### src/rtl/rf_wb_ctrl_pkg.sv
// Shared CPU definitions for the register-file write-port controller:
// register index width, the zero register and write-source encodings.
package rf_wb_ctrl_pkg;

  localparam int REG_W = 5;

  typedef logic [REG_W-1:0] reg_idx_t;
  typedef logic [31:0]      word_t;

  localparam reg_idx_t REG_ZERO = '0;

  typedef enum logic [1:0] {
    SRC_NONE = 2'd0,
    SRC_WB   = 2'd1,
    SRC_MD   = 2'd2,
    SRC_LD   = 2'd3
  } src_e;

  function automatic logic is_zero(input reg_idx_t r);
    return r == REG_ZERO;
  endfunction

endpackage

### src/rtl/rf_wb_ctrl_if.sv
// Bundle of writeback, MDU, load-return, scoreboard, decode and RF write-port
// signals around rf_wb_ctrl. The controller uses the slave side.
interface rf_wb_ctrl_if;
  import rf_wb_ctrl_pkg::*;

  logic     wb_we;
  reg_idx_t wb_dst;
  word_t    wb_data;

  logic     md_valid;
  logic     md_ready;
  reg_idx_t md_dst;
  word_t    md_data;

  logic     ld_valid;
  logic     ld_ready;
  reg_idx_t ld_dst;
  word_t    ld_data;

  logic     sb_set;
  reg_idx_t sb_dst;

  reg_idx_t id_rs;
  reg_idx_t id_rt;
  reg_idx_t id_wdst;
  logic     id_wen;
  logic     id_stall;

  logic     rf_we;
  reg_idx_t rf_wR;
  word_t    rf_wD;

  logic     sb_err;

  modport slave (
    input  wb_we, wb_dst, wb_data,
    input  md_valid, md_dst, md_data,
    output md_ready,
    input  ld_valid, ld_dst, ld_data,
    output ld_ready,
    input  sb_set, sb_dst,
    input  id_rs, id_rt, id_wdst, id_wen,
    output id_stall,
    output rf_we, rf_wR, rf_wD,
    output sb_err
  );

  modport master (
    output wb_we, wb_dst, wb_data,
    output md_valid, md_dst, md_data,
    input  md_ready,
    output ld_valid, ld_dst, ld_data,
    input  ld_ready,
    output sb_set, sb_dst,
    output id_rs, id_rt, id_wdst, id_wen,
    input  id_stall,
    input  rf_we, rf_wR, rf_wD,
    input  sb_err
  );

endinterface

### src/rtl/rf_wb_ctrl_rr_arb2.sv
// Two-way round-robin arbiter. Requests are valids, so any grant is a completed
// handshake and advances the last-served pointer.
module rr_arb2 (
  input  logic       clk,
  input  logic       rst_n,
  input  logic       hold,
  input  logic [1:0] req,
  output logic [1:0] gnt
);

  logic last_reg;
  logic last_next;

  // last_reg=1 means side 1 was served last, so side 0 wins the first tie.
  always_ff @(posedge clk) begin
    if (!rst_n) begin
      last_reg <= 1'b1;
    end else begin
      last_reg <= last_next;
    end
  end

  always_comb begin
    gnt = 2'b00;
    if (!hold) begin
      case (req)
        2'b01:   gnt = 2'b01;
        2'b10:   gnt = 2'b10;
        2'b11:   gnt = last_reg ? 2'b01 : 2'b10;
        default: gnt = 2'b00;
      endcase
    end
  end

  always_comb begin
    last_next = last_reg;
    if (gnt != 2'b00) begin
      last_next = gnt[1];
    end
  end

endmodule

### src/rtl/rf_wb_ctrl.sv
// Register-file write-port controller: shares the RF write port between
// pipeline writeback, MDU and load return, and scoreboards long-latency results.
module rf_wb_ctrl
  import rf_wb_ctrl_pkg::*;
#(
  parameter int MAX_OUT = 4
) (
  input logic            cpu_clk,
  input logic            cpu_rst_n,
  rf_wb_ctrl_if.slave    bus
);

  localparam int CW = $clog2(MAX_OUT + 1);
  localparam logic [CW-1:0] CNT_MAX = CW'(MAX_OUT);

  logic          run;
  logic [1:0]    gnt;
  logic          md_hs;
  logic          ld_hs;
  logic          hs_any;
  reg_idx_t      hs_dst;
  logic          hs_hit;
  logic          clr_ok;
  logic          set_ok;
  logic          stall;
  src_e          src;
  reg_idx_t      w_dst;
  word_t         w_data;

  logic [31:0]   busy_reg;
  logic [31:0]   busy_next;
  logic [CW-1:0] cnt_reg;
  logic [CW-1:0] cnt_next;
  logic          err_reg;
  logic          err_next;

  assign run = cpu_rst_n;

  // Writeback owns the port outright; the arbiter only sees cycles it leaves free.
  rr_arb2 u_arb (
    .clk   (cpu_clk),
    .rst_n (cpu_rst_n),
    .hold  (~run | bus.wb_we),
    .req   ({bus.ld_valid, bus.md_valid}),
    .gnt   (gnt)
  );

  assign md_hs        = gnt[0];
  assign ld_hs        = gnt[1];
  assign bus.md_ready = md_hs;
  assign bus.ld_ready = ld_hs;

  always_comb begin
    src = SRC_NONE;
    if (run && bus.wb_we) begin
      src = SRC_WB;
    end else if (md_hs) begin
      src = SRC_MD;
    end else if (ld_hs) begin
      src = SRC_LD;
    end
  end

  always_comb begin
    w_dst  = REG_ZERO;
    w_data = '0;
    case (src)
      SRC_WB: begin w_dst = bus.wb_dst; w_data = bus.wb_data; end
      SRC_MD: begin w_dst = bus.md_dst; w_data = bus.md_data; end
      SRC_LD: begin w_dst = bus.ld_dst; w_data = bus.ld_data; end
      default: begin w_dst = REG_ZERO; w_data = '0; end
    endcase
  end

  assign bus.rf_we = (src != SRC_NONE) && !is_zero(w_dst);
  assign bus.rf_wR = w_dst;
  assign bus.rf_wD = w_data;

  assign hs_any = md_hs | ld_hs;
  assign hs_dst = md_hs ? bus.md_dst : bus.ld_dst;
  assign hs_hit = busy_reg[hs_dst];
  assign clr_ok = hs_any & hs_hit;

  // Hazard checks look only at registered busy: no same-cycle bypass of a clear.
  assign stall = run & (busy_reg[bus.id_rs]
                      | busy_reg[bus.id_rt]
                      | (bus.id_wen & busy_reg[bus.id_wdst])
                      | (bus.sb_set & (cnt_reg == CNT_MAX)));
  assign bus.id_stall = stall;

  assign set_ok = run & bus.sb_set & ~stall & !is_zero(bus.sb_dst);

  // Per-register update; a set to the same register as a clear wins.
  generate
    for (genvar gi = 0; gi < 32; gi++) begin : g_busy
      if (gi == 0) begin : g_zero
        assign busy_next[gi] = 1'b0;
      end else begin : g_reg
        assign busy_next[gi] = (set_ok && (bus.sb_dst == reg_idx_t'(gi))) ? 1'b1 :
                               (clr_ok && (hs_dst == reg_idx_t'(gi)))     ? 1'b0 :
                               busy_reg[gi];
      end
    end
  endgenerate

  always_comb begin
    cnt_next = cnt_reg;
    case ({set_ok, clr_ok})
      2'b10:   cnt_next = cnt_reg + CW'(1);
      2'b01:   cnt_next = cnt_reg - CW'(1);
      default: cnt_next = cnt_reg;
    endcase
  end

  assign err_next = err_reg
                  | (hs_any & ~hs_hit)
                  | (run & bus.wb_we & busy_reg[bus.wb_dst]);
  assign bus.sb_err = err_reg;

  always_ff @(posedge cpu_clk) begin
    if (!cpu_rst_n) begin
      busy_reg <= '0;
      cnt_reg  <= '0;
      err_reg  <= 1'b0;
    end else begin
      busy_reg <= busy_next;
      cnt_reg  <= cnt_next;
      err_reg  <= err_next;
    end
  end

endmodule

### src/flat_wrapper.sv
// flat-port wrapper written by rule: the top's interface ports become plain ports
module rf_wb_ctrl_flat import rf_wb_ctrl_pkg::*;
#(
  parameter int MAX_OUT = 4
)
  (cpu_clk, cpu_rst_n, bus_wb_we, bus_wb_dst, bus_wb_data, bus_md_valid, bus_md_dst, bus_md_data, bus_md_ready, bus_ld_valid, bus_ld_dst, bus_ld_data, bus_ld_ready, bus_sb_set, bus_sb_dst, bus_id_rs, bus_id_rt, bus_id_wdst, bus_id_wen, bus_id_stall, bus_rf_we, bus_rf_wR, bus_rf_wD, bus_sb_err);
  rf_wb_ctrl_if bus_i ();
  input logic cpu_clk;
  input logic cpu_rst_n;
  input wire logic [$bits(bus_i.wb_we)-1:0] bus_wb_we;
  input wire logic [$bits(bus_i.wb_dst)-1:0] bus_wb_dst;
  input wire logic [$bits(bus_i.wb_data)-1:0] bus_wb_data;
  input wire logic [$bits(bus_i.md_valid)-1:0] bus_md_valid;
  input wire logic [$bits(bus_i.md_dst)-1:0] bus_md_dst;
  input wire logic [$bits(bus_i.md_data)-1:0] bus_md_data;
  output wire logic [$bits(bus_i.md_ready)-1:0] bus_md_ready;
  input wire logic [$bits(bus_i.ld_valid)-1:0] bus_ld_valid;
  input wire logic [$bits(bus_i.ld_dst)-1:0] bus_ld_dst;
  input wire logic [$bits(bus_i.ld_data)-1:0] bus_ld_data;
  output wire logic [$bits(bus_i.ld_ready)-1:0] bus_ld_ready;
  input wire logic [$bits(bus_i.sb_set)-1:0] bus_sb_set;
  input wire logic [$bits(bus_i.sb_dst)-1:0] bus_sb_dst;
  input wire logic [$bits(bus_i.id_rs)-1:0] bus_id_rs;
  input wire logic [$bits(bus_i.id_rt)-1:0] bus_id_rt;
  input wire logic [$bits(bus_i.id_wdst)-1:0] bus_id_wdst;
  input wire logic [$bits(bus_i.id_wen)-1:0] bus_id_wen;
  output wire logic [$bits(bus_i.id_stall)-1:0] bus_id_stall;
  output wire logic [$bits(bus_i.rf_we)-1:0] bus_rf_we;
  output wire logic [$bits(bus_i.rf_wR)-1:0] bus_rf_wR;
  output wire logic [$bits(bus_i.rf_wD)-1:0] bus_rf_wD;
  output wire logic [$bits(bus_i.sb_err)-1:0] bus_sb_err;
  assign bus_i.wb_we = bus_wb_we;
  assign bus_i.wb_dst = bus_wb_dst;
  assign bus_i.wb_data = bus_wb_data;
  assign bus_i.md_valid = bus_md_valid;
  assign bus_i.md_dst = bus_md_dst;
  assign bus_i.md_data = bus_md_data;
  assign bus_md_ready = bus_i.md_ready;
  assign bus_i.ld_valid = bus_ld_valid;
  assign bus_i.ld_dst = bus_ld_dst;
  assign bus_i.ld_data = bus_ld_data;
  assign bus_ld_ready = bus_i.ld_ready;
  assign bus_i.sb_set = bus_sb_set;
  assign bus_i.sb_dst = bus_sb_dst;
  assign bus_i.id_rs = bus_id_rs;
  assign bus_i.id_rt = bus_id_rt;
  assign bus_i.id_wdst = bus_id_wdst;
  assign bus_i.id_wen = bus_id_wen;
  assign bus_id_stall = bus_i.id_stall;
  assign bus_rf_we = bus_i.rf_we;
  assign bus_rf_wR = bus_i.rf_wR;
  assign bus_rf_wD = bus_i.rf_wD;
  assign bus_sb_err = bus_i.sb_err;
  rf_wb_ctrl #(.MAX_OUT(MAX_OUT)) u_core (.cpu_clk(cpu_clk), .cpu_rst_n(cpu_rst_n), .bus(bus_i));
endmodule
### config.mk
export PLATFORM = asap7
export DESIGN_NAME = rf_wb_ctrl_flat
export DESIGN_NICKNAME = d
export VERILOG_FILES = /design/src/rtl/rf_wb_ctrl_pkg.sv /design/src/rtl/rf_wb_ctrl_if.sv /design/src/rtl/rf_wb_ctrl_rr_arb2.sv /design/src/rtl/rf_wb_ctrl.sv /design/src/flat_wrapper.sv
export SDC_FILE = /design/constraint.sdc
export NUM_CORES = 1
export LEC_CHECK = 0
export BUFFER_PORTS_ARGS = -buffer_cell BUFx2_ASAP7_75t_R
export CAP_MARGIN = 20
export CORE_MARGIN = 3
export CORE_UTILIZATION = 58
export CORNER = TC
export CTS_CLUSTER_DIAMETER = 50
export DETAILED_ROUTE_END_ITERATION = 8
export PLACE_DENSITY = 0.95
export SYNTH_ARGS = -nofsm -noshare
export SYNTH_HDL_FRONTEND = slang
export SYNTH_SLANG_ARGS = --single-unit
### constraint.sdc
# times in ps, capacitances in fF
create_clock -name cpu_clk -period 620 [get_ports cpu_clk]
set_input_delay 62 -clock cpu_clk [delete_from_list [all_inputs] [get_ports cpu_clk]]
set_output_delay 62 -clock cpu_clk [all_outputs]
set_load 0.5 [all_outputs]
## Word-level counts from Yosys, hierarchy flattened

Index checks and enable logic that the tools add are counted.

| storage, ports and cells | value |
|---|---|
| flip-flop bits (word level) | 37 |
| bits of input ports | 138 |
| word-level logic and storage cells | 317 |

| cells by class | value |
|---|---|
| add/sub/neg operators | 2 |
| $lt $le $gt $ge | 5 |
| equality and inequality tests | 71 |
| mux-type cells | 82 |
| bitwise operators | 20 |
| reductions and logical operators | 102 |

Operators with widths:

| cell | count |
|---|---|
| equality test 5 bit (second input constant) | 32 |
| case mux 32 bit (3 select lines) | 1 |
| equality test 5 x 4 -> 1 bit (second input constant) | 16 |
| nonzero test 2 bit | 34 |
| 2-to-1 mux 1 bit | 67 |
| logical AND 1 bit | 64 |
| equality test 5 x 3 -> 1 bit (second input constant) | 8 |
| < comparator 5 x 6 -> 1 bit (second input constant) | 5 |
| binary-select mux 1 bit (select 5 bit) | 5 |
| equality test 5 x 2 -> 1 bit (second input constant) | 4 |
| case mux 5 bit (3 select lines) | 1 |
| bitwise AND 1 bit | 10 |
| equality test 2 bit (second input constant) | 5 |
| equality test 5 x 1 -> 1 bit (second input constant) | 2 |
| logical NOT 5 bit | 2 |
| 2-to-1 mux 2 bit | 5 |
| OR 1 bit | 7 |
| equality test 2 x 1 -> 1 bit (second input constant) | 3 |
| case mux 2 bit (3 select lines) | 1 |
| case mux 3 bit (2 select lines) | 1 |
| 2-to-1 mux 5 bit | 1 |
| adder 3 x 1 -> 3 bit (second input constant) | 1 |
| equality test 3 bit (second input constant) | 1 |
| inverter 1 bit | 3 |
| 2 further kinds | 3 |

## Logic depth before layout (Yosys ltp)

Gate-level depths: netlist of run 1.

| depth | value |
|---|---|
| word-level depth | 11 |
| depth in mapped cells | 13 |
| gate-level depth less buffers | 10 |

## Hierarchy

Synthesis of run 1 repeated with hierarchy kept, for this count alone.

| unflattened totals | value |
|---|---|
| cells, all modules | 617 |
| area, all modules | 67.199 um^2 |

Modules (own cells, without submodules):

| module | times used | cells an instance | area an instance (um^2) | sequential area each (um^2) |
|---|---|---|---|---|
| rf_wb_ctrl | 1 | 607 | 66.106 | 10.206 |
| rr_arb2 | 1 | 10 | 1.094 | 0.292 |

## Worst setup path after synthesis of run 1

OpenSTA, ideal clock, no wires.

| timing path | value |
|---|---|
| path kind | reg-to-reg |
| start point | reg u_core.u_arb.last_reg |
| end point | reg u_core.busy_reg[11] |
| setup time | 20.6 ps |
| data arrival time | 405.0 ps |
| setup slack | 194.4 ps |
| cell stages (with the launch flop) | 14 |
| period minus slack after synthesis | 425.6 ps |
| cell sequence | DFFHQNx1 -> AND2x4 -> OR4x1 -> BUFx6f -> AO21x1 -> BUFx6f -> BUFx6f -> AO32x1 -> OA21x2 -> OR4x1 -> AND3x1 -> BUFx6f -> AO21x1 -> AOI21x1 |

| between the ends | value |
|---|---|
| longest elaborated chain between the ends | 9 |
| elaborated cells between the ends (all ways) | 11 |
| classes of those cells | 1 x eq/ne; 6 x mux; 2 x bitwise; 2 x reduce/logical |

RTL lines:

| item | RTL line | RTL |
|---|---|---|
| start, declared | rf_wb_ctrl_rr_arb2.sv:11 | `logic last_reg;` |
| start signal, assigned | rf_wb_ctrl_rr_arb2.sv:19 | `last_reg <= last_next;` |
| 2-to-1 mux 2 bit (*) | rf_wb_ctrl_rr_arb2.sv:29 | `2'b11: gnt = last_reg ? 2'b01 : 2'b10;` |
| case mux 2 bit (3 select lines) (*) | rf_wb_ctrl_rr_arb2.sv:26 | `case (req)` |
| 2-to-1 mux 2 bit (*) | rf_wb_ctrl_rr_arb2.sv:25 | `if (!hold) begin` |
| 2-to-1 mux 5 bit | rf_wb_ctrl.sv:80 | `assign hs_dst = md_hs ? bus.md_dst : bus.ld_dst;` |
| binary-select mux 1 bit (select 5 bit) | rf_wb_ctrl.sv:81 | `assign hs_hit = busy_reg[hs_dst];` |
| 2-to-1 mux 1 bit (implied by the code) | rf_wb_ctrl.sv:81 |  |
| bitwise AND 1 bit | rf_wb_ctrl.sv:82 | `assign clr_ok = hs_any & hs_hit;` |
| logical AND 1 bit (*) | rf_wb_ctrl.sv:100 | `(clr_ok && (hs_dst == reg_idx_t'(gi))) ? 1'b0 :` |
| nonzero test 2 bit (no source line) (*) | n/a |  |
| end signal, assigned | rf_wb_ctrl.sv:126 | `busy_reg <= busy_next;` |
| end, declared | rf_wb_ctrl.sv:30 | `logic [31:0] busy_reg;` |

Every way passes the cells marked *; elsewhere a longest branch is shown, timed or not. The select of a mux whose other input is x is not followed.
A chain may end at the register's enable or synchronous reset.

## Worst setup path after layout of run 1

| timing path | value |
|---|---|
| start point | reg u_core.u_arb.last_reg |
| end point | reg u_core.cnt_reg[2] |

| between the ends | value |
|---|---|
| longest elaborated chain between the ends | 9 |
| elaborated cells between the ends (all ways) | 12 |
| classes of those cells | 2 x eq/ne; 7 x mux; 2 x bitwise; 1 x reduce/logical |

RTL lines:

| item | RTL line | RTL |
|---|---|---|
| 2-to-1 mux 2 bit (*) | rf_wb_ctrl_rr_arb2.sv:29 |  |
| case mux 2 bit (3 select lines) (*) | rf_wb_ctrl_rr_arb2.sv:26 |  |
| 2-to-1 mux 2 bit (*) | rf_wb_ctrl_rr_arb2.sv:25 |  |
| 2-to-1 mux 5 bit | rf_wb_ctrl.sv:80 |  |
| binary-select mux 1 bit (select 5 bit) | rf_wb_ctrl.sv:81 |  |
| 2-to-1 mux 1 bit (implied by the code) | rf_wb_ctrl.sv:81 |  |
| bitwise AND 1 bit (*) | rf_wb_ctrl.sv:82 |  |
| equality test 2 x 1 -> 1 bit / equality test 2 bit (equally long branches) | rf_wb_ctrl.sv:108 | `case ({set_ok, clr_ok})` |
| case mux 3 bit (2 select lines) / nonzero test 2 bit (equally long branches) | n/a |  |
| end signal, assigned | rf_wb_ctrl.sv:127 | `cnt_reg <= cnt_next;` |
| end, declared | rf_wb_ctrl.sv:32 | `logic [CW-1:0] cnt_reg;` |

Marked as above.

==> run summary, run 1 <==
result of the run -> finished, final reports clean
R2R setup slack -> 36 ps
total track usage -> 0.107
Worst R2R End -> u_core.cnt_reg[2]
Critical path origin -> u_core.u_arb.last_reg
Hold Fails Final Rpt -> 0
Final period util -> 0.941
antenna viol nets, final -> 0
#FFs+latches synth -> 36
Post-Syn Area -> 73.8 µm²
antenna cells -> 0
most common library cell in the layout ignoring fill and taps -> BUFx2
DRC viols -> 0
stages on the worst setup path -> 10
Unique masters post-synth -> 44
# resized after CTS -> 0
vias per cell -> 9.03
row count -> 40
drt initial violations -> 311
total power -> 235 µW
clk_skew -> 4.33 ps
Net Switching -> 78.3 µW
starting density of the core -> 0.608
WL per Instance -> 3.28 µm
Async SR Flop Fraction -> 0
post-CTS setup buffer count -> 0
Comb pwr share -> 0.426
sw frac -> 0.333
max-slew violations -> 0
die area -> 299 µm²
RSZ-0062 raised after global routing -> false
Leakage -> 0.0756 µW
crit path time final -> 584 ps
die span in y -> 17.3 µm
endpoint type of the worst setup path -> flip-flop
Clock Tree Root -> BUFx4
Peak VDD IR -> 0.00150 V
WP buf/inv -> 1
syn_nets -> 811
Total Neg Setup Slack -> 0 ps
Critical Path End -> u_core.cnt_reg[2]
Internal -> 157 µW
Setup Crit Path Kind -> reg2reg
vias in the first global route -> 6808
crit path max fanout -> 51
Synth Warn # -> 1
Worst Setup Start Kind -> flip-flop
Clk network pwr share -> 0.270
# IOs -> 180
most frequent cells in the layout -> BUFx2, OA21x2, INVx1, OA211x2, NAND2x1
power per cell area -> 2760 nW/µm²
fmax -> 1710 MHz
# setup viols final -> 0
Worst Hold Class -> in2reg
Reg2Reg Depth -> 10
clock slew at reported path FFs -> 23 ps
hold_buf cts -> 0
Congestion Overflow GR -> 0
Cell Area, Placed -> 84.0 µm²
core footprint -> 121 µm²
final instance area -> 85.2 µm²
Syn Inst Count -> 673
Final HPWL DP -> 2320 µm
most frequent CP cell -> AND2x4
Reg2Reg Launch Point -> u_core.u_arb.last_reg
GP Congestion -> 0.674
area grow syn2layout -> 15.5%
pin count of the biggest net entering global routing -> 52
Clock Latency Late Sink -> 58 ps
DR pass1 iterations -> 7
Layout Nets -> 937
via count -> 7944
Top Family by Delay on Critical Path -> simple AND/OR/NAND/NOR gates
Worst Path Arrival -> 638 ps
WP data required -> 675 ps
slowest CP cell -> DFFHQNx1
worst path cell trace -> AND2x4 > OR4x1 > INVx4 > AND2x4 > AOI21x1 > AOI221x1 > AND5x1 > OR3x2 > AO32x1 > AO21x1
# Max-Cap Violations -> 0
Bufs on Longest Clock Path -> 2
Buffers on Ports -> 179
Post-synth top flop -> DFFHQNx1
total wire length -> 2880 µm
register area share after synthesis -> 0.142
share of layout cells above drive strength 1 -> 0.518
Worst slew margin -> 0.527
sequential share of power -> 0.304
worst slew pin tran -> 151 ps
Chip Width -> 17.3 µm
CTS tree -> done
Avg Cell Area, Syn -> 0.110 µm²
CTS sink cnt -> 36
total CTS buffers -> 5
CP max stage delay -> 73 ps
first-pass GRT wire length -> 4040 µm
max reg flops -> 31
H-tree depth -> 2
## cell type report
cell class	count	area [µm²]
Inverter	69	3.08
Tap cell	80	2.33
Multi-Input combinational cell	503	54.6
Clock inverter	1	0.0729
Clock buffer	7	1.15
Sequential cell	36	10.5
Fill cell	602	36.1
Timing Repair Buffer	184	13.5
## cell usage after synthesis (5+ instances only)
| library cell | n | area (µm²) |
|---|---|---|
| BUFx3 | 6 | 0.525 |
| OA21x2 | 71 | 7.25 |
| INVx1 | 67 | 2.93 |
| OR4x1 | 24 | 2.45 |
| AO221x1 | 8 | 1.17 |
| NAND2x1 | 63 | 5.51 |
| AND2x2 | 36 | 3.15 |
| AOI21x1 | 14 | 1.63 |
| OR5x1 | 7 | 0.816 |
| BUFx2 | 50 | 3.65 |
| DFFHQNx1 | 36 | 10.5 |
| OR3x1 | 39 | 3.41 |
| AO21x1 | 31 | 2.71 |
| BUFx6f | 8 | 1.17 |
| AO222x2 | 33 | 5.77 |
| NOR2x1 | 16 | 1.40 |
| AND4x1 | 13 | 1.33 |
| AND5x1 | 7 | 0.816 |
| OA211x2 | 64 | 7.46 |
| AOI211x1 | 5 | 0.875 |
| AND3x1 | 37 | 3.24 |
## through the flow
stage	hold slack (ps)	instances	util	worst slack, ps
3_3_place_gp	61.2	872	0.692	56.1
3_5_place_dp	61.2	872	0.692	45.1
4_1_cts	29.9	880	0.703	57.0
6_report	31.4	880	0.703	36.4
2_1_floorplan	59.1	673	-	194
5_1_grt	29.9	880	0.703	28.3
## power groups by stage
stage,Sequential [µW],Combinational (µW),Clock [µW]
after CTS,71.4,98.5,62.3
after global routing,71.4,103,64.1
after global placement,74.3,96.0,0
after detailed placement,74.3,97.9,0
final,71.4,100,63.4
after floorplan,74.0,71.4,0
## worst min-delay path by stage
stage	from	to	slack, ps	cells past startpoint
2_1_floorplan	u_core.cnt_reg[2]	u_core.cnt_reg[2]	59	1
3_3_place_gp	u_core.cnt_reg[2]	u_core.cnt_reg[2]	61	1
3_5_place_dp	u_core.cnt_reg[2]	u_core.cnt_reg[2]	61	1
4_1_cts	cpu_rst_n	u_core.busy_reg[11]	30	3
5_1_grt	cpu_rst_n	u_core.busy_reg[11]	30	3
6_report	cpu_rst_n	u_core.busy_reg[11]	31	3
## tightest hold or removal path, cell delays in order
cell	delay [ps]
BUFx2	17
INVx2	12
AOI21x1	10
## cells by family after synthesis
group | count (synthesis) | synth area share
buf+inv | 134 | 0.118
compound gates | 249 | 0.417
simple gates | 252 | 0.319
xor+xnor | 2 | 0.00455
flops | 36 | 0.142
## layer usage
metal / vias up / GRT usage / part of all wire / wire length, µm
M4: 200 / 0.0557 / 0.18 / 524
M3: 986 / 0.214 / 0.46 / 1330
M6: 0 / 0 / 0.00069 / 2
M7: - / 0 / 0 / 0
M2: 3957 / 0.197 / 0.26 / 755
M1: 2799 / - / - / -
M5: 2 / 0.0568 / 0.096 / 276
Power figures use the tool's default switching activity.
==> run 2: changes to the inputs <==
--- a/config.mk
+++ b/config.mk
@@ -8,8 +8,9 @@
 export BUFFER_PORTS_ARGS = -buffer_cell BUFx2_ASAP7_75t_R
 export CAP_MARGIN = 20
 export CORE_MARGIN = 3
-export CORE_UTILIZATION = 58
+export CORE_UTILIZATION = 59
 export CORNER = TC
+export CTS_BUF_LIST = BUFx8_ASAP7_75t_R
 export CTS_CLUSTER_DIAMETER = 50
 export DETAILED_ROUTE_END_ITERATION = 8
 export PLACE_DENSITY = 0.95
==> constraint.sdc (replaced) <==
# times in ps, capacitances in fF
create_clock -name cpu_clk -period 620 [get_ports cpu_clk]
set_input_delay 62 -clock cpu_clk [delete_from_list [all_inputs] [get_ports cpu_clk]]
set_output_delay 62 -clock cpu_clk [all_outputs]
set_load 5 [all_outputs]
==> run 2 against run 1 <==
Via count down 0.76%. Final cell count is 0.23% lower. Clock-buffer cell count shrank 2. Clock power is 12% lower. Worst setup slack got worse by 4.4 ps. Clock skew decreased by 1.7 ps. Die area decreased by 1.1%. Maximum frequency fell by 0.75%. Critical path depth did not move. Core utilization rose by 0.43 points. Power is 1.5% higher. Sequential power rose by 1%.
==> run summary, run 2 (synthesis gave the netlist of run 1 again) <==
WP buf/inv -> 1
max reg flops -> 31
hold_ws -> 40.5 ps
CTS sink cnt -> 36
via count -> 7884
most common library cell in the layout ignoring fill and taps -> BUFx2
Hold Fails Final Rpt -> 0
row count -> 40
slowest CP cell -> OR4x1
H-tree depth -> 2
dpl cells -> 870
CTS tree -> done
sw frac -> 0.377
starting density of the core -> 0.614
Peak VDD IR -> 0.00156 V
area grow syn2layout -> 15.1%
worst slew pin tran -> 165 ps
routed length on M2 -> 722 µm
core footprint -> 120 µm²
Chip Width -> 17.2 µm
Layout Nets -> 935
antenna cells -> 0
DR pass1 iterations -> 4
vias in the first global route -> 6796
result of the run -> finished, final reports clean
total wire length -> 2820 µm
Final Instance Count excl. Fillers -> 878
die span in y -> 17.2 µm
Clock Latency Late Sink -> 49 ps
Internal -> 148 µW
Congestion Overflow GR -> 0
# Max-Cap Violations -> 0
stages on the worst setup path -> 10
Worst Path Arrival -> 625 ps
Setup Crit Path Kind -> reg2reg
share of layout cells above drive strength 1 -> 0.516
Leakage -> 0.0751 µW
RSZ-0062 raised after global routing -> false
DRC viols -> 0
WP data required -> 657 ps
Clock Tree Root -> BUFx8
# setup viols final -> 0
total CTS buffers -> 5
GP Congestion -> 0.670
post-CTS setup buffer count -> 0
Bufs on Longest Clock Path -> 2
Buffers on Ports -> 179
routed wire length on M3 -> 1270 µm
Highest Signal Layer -> M7
Critical path origin -> u_core.u_arb.last_reg
crit path max fanout -> 51
clock slew at reported path FFs -> 15 ps
Net Switching -> 89.9 µW
Worst Setup Start Kind -> flip-flop
R2R setup slack -> 32 ps
WL per Instance -> 3.21 µm
antenna viol nets, final -> 0
Top Family by Delay on Critical Path -> simple AND/OR/NAND/NOR gates
Worst slew margin -> 0.485
pin count of the biggest net entering global routing -> 52
die area -> 295 µm²
Reg2Reg Launch Point -> u_core.u_arb.last_reg
Clk network pwr share -> 0.234
M4 routed WL -> 541 µm
power per cell area -> 2810 nW/µm²
Total Neg Setup Slack -> 0 ps
first-pass GRT wire length -> 4040 µm
hold_buf cts -> 0
total track usage -> 0.107
fmax -> 1700 MHz
drt initial violations -> 398
most frequent cells in the layout -> BUFx2, OA21x2, INVx1, OA211x2, NAND2x1
vias per cell -> 8.98
# IOs -> 180
# resized after CTS -> 0
Comb pwr share -> 0.464
Final Core Density -> 0.707
hold path start -> cpu_rst_n
max-slew violations -> 0
endpoint type of the worst setup path -> flip-flop
Final HPWL DP -> 2250 µm
Reg2Reg Depth -> 10
Fillers -> 601
Worst R2R End -> u_core.busy_reg[11]
sequential share of power -> 0.302
clk_skew -> 2.64 ps
CP max stage delay -> 86 ps
Critical Path End -> u_core.busy_reg[11]
crit path time final -> 588 ps
Worst Hold Class -> in2reg
Final period util -> 0.948
worst path cell trace -> AND2x4 > OR4x1 > INVx4 > AND2x4 > AOI21x1 > AO221x1 > OR5x1 > AND3x1 > AO21x1 > AOI21x1
run 2: cell types whose count changed in the layout (fill, tap and decap cells not counted), sizes merged:
cell,previous run,this run
INV,70,72
BUF,191,187
run 2: worst min path at each step:
stage	slack, ps	depth (start not counted)	to
2_1_floorplan	59	1	u_core.cnt_reg[2]
3_3_place_gp	61	1	u_core.cnt_reg[2]
3_5_place_dp	61	1	u_core.cnt_reg[2]
4_1_cts	40	3	u_core.busy_reg[11]
5_1_grt	42	3	u_core.busy_reg[11]
6_report	40	3	u_core.busy_reg[11]
run 2: power groups by stage:
stage	sequential, µW	clock, µW	combinational (µW)
2_1_floorplan	74.0	0	82.4
3_3_place_gp	74.3	0	107
3_5_place_dp	74.4	0	109
4_1_cts	72.1	54.6	109
5_1_grt	72.1	56.6	114
6_report	72.1	55.7	111
run 2: worst reg2reg max path, delay by kind of cell, from the launching register on:
kind | cells | stage delay [ps]
flops | 1 | 70
simple gates | 5 | 280
compound gates | 4 | 150
buf+inv | 1 | 77
run 2: final cells by class:
type | count | area (µm²) | area share
inverter | 69 | 3.08 | 0.0362
multi-input combinational | 503 | 54.6 | 0.643
clock buffer | 5 | 0.875 | 0.0103
tap | 80 | 2.33 | 0.0275
timing repair buffer | 182 | 13.3 | 0.157
sequential | 36 | 10.5 | 0.124
clock inverter | 3 | 0.219 | 0.00258
run 2: routing by layer:
metal  vias up  track usage
M1        2795            -
M2        3841        0.199
M3        1034        0.209
M4         206       0.0599
M5           6       0.0585
M6           2            0
M7           -            0
run 2: metrics by stage:
step	power [µW]	cell area [µm²]	worst slack, ps
after CTS	236	84.9	53.5
after global routing	242	84.9	31.7
after global placement	181	83.8	55.7
final	238	84.9	32.0
after floorplan	156	73.8	194
after detailed placement	183	83.8	41.1
==> run 3: changes to the inputs <==
--- a/config.mk
+++ b/config.mk
@@ -5,14 +5,14 @@
 export SDC_FILE = /design/constraint.sdc
 export NUM_CORES = 1
 export LEC_CHECK = 0
-export BUFFER_PORTS_ARGS = -buffer_cell BUFx2_ASAP7_75t_R
 export CAP_MARGIN = 20
 export CORE_MARGIN = 3
-export CORE_UTILIZATION = 59
+export CORE_UTILIZATION = 66
 export CORNER = TC
 export CTS_BUF_LIST = BUFx8_ASAP7_75t_R
 export CTS_CLUSTER_DIAMETER = 50
 export DETAILED_ROUTE_END_ITERATION = 8
+export DONT_BUFFER_PORTS = 1
 export PLACE_DENSITY = 0.95
 export SYNTH_ARGS = -nofsm -noshare
 export SYNTH_HDL_FRONTEND = slang
==> constraint.sdc (replaced) <==
# times in ps, capacitances in fF
create_clock -name cpu_clk -period 640 [get_ports cpu_clk]
set_input_delay 64 -clock cpu_clk [delete_from_list [all_inputs] [get_ports cpu_clk]]
set_output_delay 64 -clock cpu_clk [all_outputs]
set_load 5 [all_outputs]
==> run 3 against run 2 <==
Sequential power decreased by 3.3%. Maximum frequency shrank 0.42%. Wire length decreased by 7.6%. Via count shrank 11%. Worst setup slack improved by 18 ps. Critical endpoint is now u_core.cnt_reg[2].
==> run summary, run 3 (synthesis gave the netlist of run 1 again) <==
area grow syn2layout -> -2.87%
hold_buf cts -> 0
Buffers on Ports -> 0
sequential share of power -> 0.348
Top Family by Delay on Critical Path -> simple AND/OR/NAND/NOR gates
Chip Width -> 16.6 µm
total power -> 201 µW
power per cell area -> 2800 nW/µm²
post-CTS setup buffer count -> 0
Clock Latency Late Sink -> 49 ps
register area -> 10.5 µm²
worst path cell trace -> AND2x4 > OR4x1 > INVx4 > AND2x4 > AOI21x1 > AOI221x1 > AND5x1 > OR3x2 > AO32x1 > AO21x1
DR pass1 iterations -> 4
RSZ-0062 raised after global routing -> false
DRC viols -> 0
Worst Hold Depth -> 1
starting density of the core -> 0.683
Clk network pwr share -> 0.271
Layout Nets -> 755
H-tree depth -> 2
Final period util -> 0.923
Worst Hold Class -> in2reg
crit path time final -> 591 ps
Total Neg Setup Slack -> 0 ps
vias per cell -> 10.1
Comb pwr share -> 0.381
via count -> 7007
Fillers -> 485
CTS tree -> done
M4 routed WL -> 601 µm
Clock Tree Root -> BUFx8
Worst Setup Start Kind -> flip-flop
Final HPWL DP -> 2080 µm
row count -> 38
Bufs on Longest Clock Path -> 2
R2R setup slack -> 49 ps
pin count of the biggest net entering global routing -> 52
Peak VDD IR -> 0.00149 V
total track usage -> 0.105
Reg2Reg Launch Point -> u_core.u_arb.last_reg
max reg flops -> 31
hold path start -> cpu_rst_n
WL per Instance -> 3.75 µm
result of the run -> finished, final reports clean
WP buf/inv -> 1
Congestion Overflow GR -> 0
# setup viols final -> 0
max-slew violations -> 0
worst slew pin tran -> 171 ps
Worst Path Arrival -> 634 ps
GP Congestion -> 0.679
endpoint type of the worst setup path -> flip-flop
CP max stage delay -> 72 ps
total wire length -> 2600 µm
# Max-Cap Violations -> 0
drt initial violations -> 328
Net Switching -> 72.5 µW
clk_skew -> 2.91 ps
vias in the first global route -> 5954
fmax -> 1690 MHz
sw frac -> 0.361
total CTS buffers -> 5
area of the multi-input gates -> 54.6 µm²
die span in y -> 16.6 µm
Worst R2R End -> u_core.cnt_reg[2]
routed length on M2 -> 655 µm
routed wire length on M3 -> 1110 µm
die area -> 275 µm²
antenna cells -> 0
clock slew at reported path FFs -> 16 ps
CTS sink cnt -> 36
Worst slew margin -> 0.467
WP data required -> 683 ps
hold_ws -> 25.4 ps
# IOs -> 180
most frequent CP cell -> AND2x4
crit path max fanout -> 51
# resized after CTS -> 0
most common library cell in the layout ignoring fill and taps -> OA21x2
share of layout cells above drive strength 1 -> 0.375
antenna viol nets, final -> 0
Setup Crit Path Kind -> reg2reg
core footprint -> 108 µm²
Hold Fails Final Rpt -> 0
worst min-delay path endpoint -> u_core.bus.sb_err
Leakage -> 0.0619 µW
most frequent cells in the layout -> OA21x2, INVx1, OA211x2, NAND2x1, OR3x1
stages on the worst setup path -> 10
Reg2Reg Depth -> 10
first-pass GRT wire length -> 3660 µm
Internal -> 128 µW
slowest CP cell -> INVx4
## run 3: how the worst max path moves through the flow
stage                               start             endpoint
floorplan           u_core.u_arb.last_reg  u_core.busy_reg[11]
global placement    u_core.u_arb.last_reg  u_core.busy_reg[11]
detailed placement  u_core.u_arb.last_reg  u_core.busy_reg[11]
CTS                 u_core.u_arb.last_reg  u_core.busy_reg[11]
global route        u_core.u_arb.last_reg    u_core.cnt_reg[2]
finish              u_core.u_arb.last_reg    u_core.cnt_reg[2]
## run 3: final cells by class
| type | instances | area share |
|---|---|---|
| Clock buffer | 5 | 0.0122 |
| Clock inverter | 3 | 0.00305 |
| Inverter | 69 | 0.0429 |
| Multi-Input combinational cell | 503 | 0.762 |
| Sequential cell | 36 | 0.146 |
| Tap cell | 76 | 0.0309 |
| Timing Repair Buffer | 2 | 0.00244 |
## run 3: layer usage
layer / vias up / GRT usage
M7: - / 0
M5: 2 / 0.0514
M1: 2434 / -
M2: 3375 / 0.192
M6: 0 / 0
M4: 180 / 0.0787
M3: 1016 / 0.193
## run 3: stage by stage
stage,utilization,instances,instance area [µm²],setup slack [ps]
6_report,0.663,694,71.7,49.5
5_1_grt,0.663,694,71.7,45.1
4_1_cts,0.663,694,71.7,71.2
3_5_place_dp,0.653,686,70.6,68.0
3_3_place_gp,0.653,686,70.6,83.4
2_1_floorplan,-,673,73.8,214
## run 3: power by group through the flow
stage	Combinational [µW]	Clock [µW]	Sequential [µW]
4_1_cts	75.2	53.5	69.8
5_1_grt	78.4	55.5	69.8
2_1_floorplan	79.9	0	71.7
3_3_place_gp	73.4	0	72.0
3_5_place_dp	74.8	0	72.0
6_report	76.4	54.4	69.7
## run 3: worst register-to-register path: cells and delay by family (launching register included)
family | cells | stage delay [ps]
and+or+nand+nor | 5 | 262
DFF | 1 | 72
buffers and inverters | 1 | 76
AOI/OAI and AO/OA | 4 | 177
